`config.mk`:
```
export PLATFORM = asap7
export DESIGN_NAME = num2ascii_stream
export DESIGN_NICKNAME = d
export VERILOG_FILES = /design/src/rtl/num2ascii_stream.sv
export SDC_FILE = /design/constraint.sdc
export NUM_CORES = 1
export LEC_CHECK = 0
export ABC_CLOCK_PERIOD_IN_PS = 330
export BUFFER_PORTS_ARGS = -buffer_cell BUFx4_ASAP7_75t_R
export CORE_ASPECT_RATIO = 1.75
export CORE_MARGIN = 1.5
export CORE_UTILIZATION = 61
export CORNER = TC
export DETAILED_ROUTE_END_ITERATION = 12
export PLACE_DENSITY = 0.91
export SYNTH_ARGS = -nofsm -noshare
export SYNTH_HDL_FRONTEND = slang
export SYNTH_SLANG_ARGS = --single-unit
```
`constraint.sdc`:
```
# times in ps, capacitances in fF
create_clock -name CLK -period 330 [get_ports CLK]
set_input_delay 66 -clock CLK [delete_from_list [all_inputs] [get_ports CLK]]
set_output_delay 66 -clock CLK [all_outputs]
set_load 5 [all_outputs]
```
`src/rtl/num2ascii_stream.sv`:
```
// rtl/num2ascii_stream.sv - binary to decimal ASCII character stream converter
// Double-dabble conversion, then digits MSB first over a valid/ready handshake.
module num2ascii_stream #(
    parameter int         WIDTH       = 32,
    parameter int         DIGITS      = 10,
    parameter int         LZ_SUPPRESS = 1,
    parameter int         TERM_EN     = 1,
    parameter logic [7:0] TERM_CHAR   = 8'h0A
) (
    input  logic             CLK,
    input  logic             RST,
    input  logic             start_i,
    input  logic [WIDTH-1:0] value_i,
    input  logic             ready_i,
    output logic [7:0]       char_o,
    output logic             valid_o,
    output logic             busy_o,
    output logic             done_o,
    output logic             ovf_o
);
    localparam int BCD_D = (WIDTH * 3) / 10 + 1;
    // Extra digits beyond BCD_D (only when DIGITS > BCD_D) always stay zero.
    localparam int NPAD  = (DIGITS > BCD_D) ? DIGITS : BCD_D;
    localparam int CW    = $clog2(WIDTH + 1);
    localparam int IW    = $clog2(DIGITS + 1);

    typedef enum logic [1:0] {S_IDLE, S_CONVERT, S_EMIT, S_TERM} state_t;
    state_t r_state, w_state_nxt;

    logic [WIDTH-1:0]  r_bin;
    logic [4*NPAD-1:0] r_bcd;
    logic [CW-1:0]     r_cnt;
    logic [IW-1:0]     r_idx;
    logic              r_ovf;
    logic              r_done;

    logic [4*NPAD-1:0] w_adj;
    logic [4*NPAD-1:0] w_dab;
    logic              w_unused_carry;
    logic              w_conv_last;
    logic              w_fin;
    logic              w_ovf;
    logic [IW-1:0]     w_nz_idx;
    logic [IW-1:0]     w_first;
    logic [3:0]        w_digit;

    always_comb begin
        w_adj = '0;
        for (int d = 0; d < NPAD; d++) begin
            w_adj[4*d +: 4] = (r_bcd[4*d +: 4] >= 4'd5) ? r_bcd[4*d +: 4] + 4'd3
                                                         : r_bcd[4*d +: 4];
        end
    end

    assign w_dab          = {w_adj[4*NPAD-2:0], r_bin[WIDTH-1]};
    assign w_unused_carry = w_adj[4*NPAD-1];
    assign w_conv_last    = (r_cnt == CW'(1));

    // Evaluated on the final shifted value so EMIT can start the very next cycle.
    always_comb begin
        w_ovf    = 1'b0;
        w_nz_idx = '0;
        for (int i = 0; i < NPAD; i++) begin
            if (w_dab[4*i +: 4] != 4'd0) begin
                if (i >= DIGITS) w_ovf = 1'b1;
                else             w_nz_idx = IW'(i);
            end
        end
    end

    assign w_first = (w_ovf || LZ_SUPPRESS == 0) ? IW'(DIGITS - 1) : w_nz_idx;

    always_comb begin
        w_digit = 4'd0;
        for (int i = 0; i < DIGITS; i++) begin
            if (r_idx == IW'(i)) w_digit = r_bcd[4*i +: 4];
        end
    end

    always_ff @(posedge CLK) begin
        if (RST) r_state <= S_IDLE;
        else     r_state <= w_state_nxt;
    end

    always_comb begin
        w_state_nxt = r_state;
        w_fin       = 1'b0;
        valid_o     = 1'b0;
        char_o      = 8'h00;
        case (r_state)
            S_IDLE: begin
                if (start_i) w_state_nxt = S_CONVERT;
            end
            S_CONVERT: begin
                if (w_conv_last) w_state_nxt = S_EMIT;
            end
            S_EMIT: begin
                valid_o = 1'b1;
                char_o  = r_ovf ? 8'h39 : {4'h3, w_digit};
                if (ready_i && r_idx == '0) begin
                    if (TERM_EN != 0) begin
                        w_state_nxt = S_TERM;
                    end else begin
                        w_state_nxt = S_IDLE;
                        w_fin       = 1'b1;
                    end
                end
            end
            S_TERM: begin
                valid_o = 1'b1;
                char_o  = TERM_CHAR;
                if (ready_i) begin
                    w_state_nxt = S_IDLE;
                    w_fin       = 1'b1;
                end
            end
            default: w_state_nxt = S_IDLE;
        endcase
    end

    always_ff @(posedge CLK) begin
        if (RST) begin
            r_bin  <= '0;
            r_bcd  <= '0;
            r_cnt  <= '0;
            r_idx  <= '0;
            r_ovf  <= 1'b0;
            r_done <= 1'b0;
        end else begin
            r_done <= w_fin;
            case (r_state)
                S_IDLE: begin
                    if (start_i) begin
                        r_bin <= value_i;
                        r_bcd <= '0;
                        r_cnt <= CW'(WIDTH);
                        r_ovf <= 1'b0;
                    end
                end
                S_CONVERT: begin
                    r_bin <= {r_bin[WIDTH-2:0], 1'b0};
                    r_bcd <= w_dab;
                    r_cnt <= r_cnt - CW'(1);
                    if (w_conv_last) begin
                        r_ovf <= w_ovf;
                        r_idx <= w_first;
                    end
                end
                S_EMIT: begin
                    if (ready_i && r_idx != '0) r_idx <= r_idx - IW'(1);
                end
                default: ;
            endcase
        end
    end

    assign busy_o = (r_state != S_IDLE);
    assign done_o = r_done;
    assign ovf_o  = r_ovf;

endmodule
```
==> impl_results.md <==
- FMAX: 2706 MHz
- Avg Inst Size Synth: about 0.12 sq um
- Worst skew pair latency: between 60 and 70 ps
- CP startpoint kind: flop
- Sink Count: 85
- Total gr overflow: 0
- Critical Path Stages: 8
- Die ar.: about 220 sq um
- Run status: finished with violations
- Vias in the first global route: 6079
- IO Pins: 48
- Antenna viol nets, final: 0
- Placed Cells: 799
- First-pass GRT wire length: 2775 um
- M2 Wirelength: 535 um
- CP Cell Sequence: BUFx6f, INVx4, BUFx6f, NAND2x2, OA33x2, OAI22x1, OA21x2, BUFx6f
- Max-cap violations: 0
- Iter 0 DRT Violations: about 230
- Part of the Yosys area used for sequential elements: 30.31%
- PortBufs: 44
- R2R cell count: 7
- Crit Path Max Fanout: 5
- M3 wire length: 941 um
- Mapped Cells: 677
- Row count: 56
- Clock Skew: 5.112 ps
- Setup ws final: -39.51 ps
- Synthesized area: 81.77 sq um
- Vias per Instance: 7.778
- Seq cells post-synth: 85
- Top sig layer: M5
- RSZ-0062 raised after global routing: true
- Layout Cells excl Fill: slightly above 800
- Failing checks: negative setup slack
- DR vias: 6448
- Wire per inst: between 2 and 2.5 um
- Top FF cell, synth: DFFHQNx1
- WP buf/inv: 4
- Pre-Repair DR Iteration Count: 4
- Nets: 749
- Hold Slack: 42.99 ps
- Fin crit period: about 370 ps
- Core area: 131.5 sq um
- R2r setup slk: around 18 ps
- Slew @ Worst Pin: 128.6 ps
- TritonCTS Buffers: 9
- CP dominant cell by count: BUFx6f
- H-tree lvl count: 3
- PwrDens: 8483 mW/mm^2
- Crit-path max cell delay: 74 ps
- Routability congestion estimate: 0.6383
- Die height: 18.31 um
- Most area-hungry cell type in the Yosys netlist: DFFHQNx1
- Post-synth ARST share: 0%
- Pin count of the biggest net entering global routing: 61
- Synth top area share: 30.31%
- Worst Setup End Kind: output port
- WP data arrival: 304 ps
- N_diodes: 0
- Die W: 11.75 um
- Slew headroom: 59.83%
- CTS Root Cell: BUFx4
- Share of cells above drive strength 1: 35.56%
- Clk buf depth: 2
- M4 WL post-DR: 173 um
- Final-report setup violation count: 4
- Synth warnings: 1
- CP Class: reg -> out
- Final WL: 1751 um
- Place WS: 17.36 ps
- Slowest CP cell: DFFHQNx2
- Peak VDD IR: 2.760 mV
- Pleak: 0.09339 uW
- CTS tree: done
- Gr usage total: 9.644%
- Synth cell types: 42
- Final Max Tran Viols: 0
- HPWL after DPL: 1246 um
- FF/Latch Area: 24.82 sq um
- Starting Density: 62.20%
- Worst hold path class: in -> reg
- Cells on Worst Hold Path: 4
- CP required: around 260 ps
- Final worst-path cycle share: 112.0%
- Area Growth Syn to Fin: 11.71%
- Delay-heaviest family, CP: compound AO/OA/AOI/OAI gates
- # fillers: 647
- Multi-input logic area: 48.00 sq um
- # hold bufs at CTS: 0
- Largest cells by area after synthesis: DFFHQNx1 30%, AO21x1 5.2%, NAND2x1 5.2%
- Final hold violations: 0
- DRC violations left: 0
- Reg clk slew, reported paths: approximately 27 ps
per-stage QoR:
step / power (uW) / TNS (ps) / util [%] / area, sq um
after global placement: 564.9 / 0 / 66.40 / 87.29
after global routing: 794.1 / -168.7 / 69.49 / 91.34
final: 774.9 / -143.7 / 69.49 / 91.34
after CTS: 773.9 / -128.9 / 69.31 / 91.11
after floorplan: 537.2 / 0 / - / 81.85
after detailed placement: 568.0 / 0 / 66.40 / 87.29
layout by cell type, fill, tap and decap left out, types with 3 or more instances in the layout:
| cell type | instances |
|---|---|
| OR3x1 | 31 |
| AO221x1 | 19 |
| NAND2x2 | 4 |
| BUFx6f | 15 |
| OAI21x1 | 16 |
| TIELOx1 | 3 |
| OA211x2 | 32 |
| AND3x1 | 43 |
| INVx4 | 3 |
| AO21x1 | 49 |
| BUFx4 | 49 |
| NAND3x1 | 3 |
| INVx3 | 3 |
| OAI22x1 | 18 |
| INVx1 | 63 |
| AOI211x1 | 15 |
| OR2x2 | 5 |
| OR4x1 | 7 |
| AOI21x1 | 19 |
| XNOR2x2 | 10 |
| OA21x2 | 40 |
| NOR2x1 | 23 |
| AND4x1 | 8 |
| DFFHQNx1 | 83 |
| AO32x1 | 10 |
| AND2x2 | 34 |
| NAND2x1 | 46 |
| BUFx3 | 38 |
worst min-delay path: cells and delay by family:
kind	cells	cell delay, ps
simple gates	1	16
buf+inv	3	43
flip-flops by register name, summed over array words and instances (netlist names):
name	count
r_state	2
r_bin	32
done_o	1
r_bcd	40
r_idx	4
r_cnt	6
synthesized netlist by cell type, types with 3 or more instances:
cell      instances
DFFHQNx1         85
AO32x1           10
OA21x2           40
XNOR2x2          10
AO221x1          19
OR4x1             7
BUFx6f            6
BUFx4f            5
OAI21x1          16
AOI211x1         15
NAND2x1          49
OR2x2             6
NAND3x1           3
INVx1            65
NOR2x1           23
BUFx3             7
BUFx2            55
AND3x1           43
OR3x1            31
AND4x1            8
AND2x2           35
AO21x1           49
AOI21x1          19
OAI22x1          18
OA211x2          32
metal layers:
layer,track usage (%),vias up
M1,-,2442
M2,18.63,3403
M3,21.52,520
M4,1.964,83
M5,4.459,0
M6,0,0
M7,0,-
what timing repair did:
action                     in CTS  in global routing
setup endpoints to repair       7                  5
setup buffers                  11                  3
pin swaps                      13                  7
cloned                          2                  0
resized for setup              26                  1
cell type report:
| class | instances | share of cell area (%) |
|---|---|---|
| Clock buffer | 13 | 1.915 |
| Sequential cell | 85 | 27.17 |
| Inverter | 69 | 3.575 |
| Timing Repair Buffer | 95 | 10.85 |
| Tie cell | 3 | 0.1437 |
| Tap cell | 112 | 3.575 |
| Clock inverter | 2 | 0.1596 |
| Timing Repair inverter | 1 | 0.06385 |
| Multi-Input combinational cell | 449 | 52.55 |
path summary, 6_finish.rpt:
kind,to,startpoint
setup / recovery,char_o[0],r_idx[1]$_SDFFE_PP0P_
hold / removal,done_o$_SDFF_PP0_,ready_i
setup reg to reg,r_bin[14]$_SDFFE_PP0P_,r_state[1]$_SDFFE_PP0P_
hold reg to reg,r_bin[13]$_SDFFE_PP0P_,r_bin[13]$_SDFFE_PP0P_
report_power, final:
| part | switching, uW | total, uW | internal, uW |
|---|---|---|---|
| Combinational | 116 | 210 | 94.4 |
| Sequential | 16.1 | 357 | 341 |
| Clock | 105 | 207 | 103 |
logic make-up (layout without fill, tap and decap cells):
kind of cell,Yosys count,count (layout),synth area share (%)
AO/OA/AOI/OAI,227,227,32.69
XOR/XNOR,11,11,2.175
buffers and inverters,142,180,11.32
other,1,3,0.05350
flip-flops,85,85,30.31
AND/OR/NAND/NOR,211,211,23.45
Note: power is estimated with default switching activity, not from simulation.
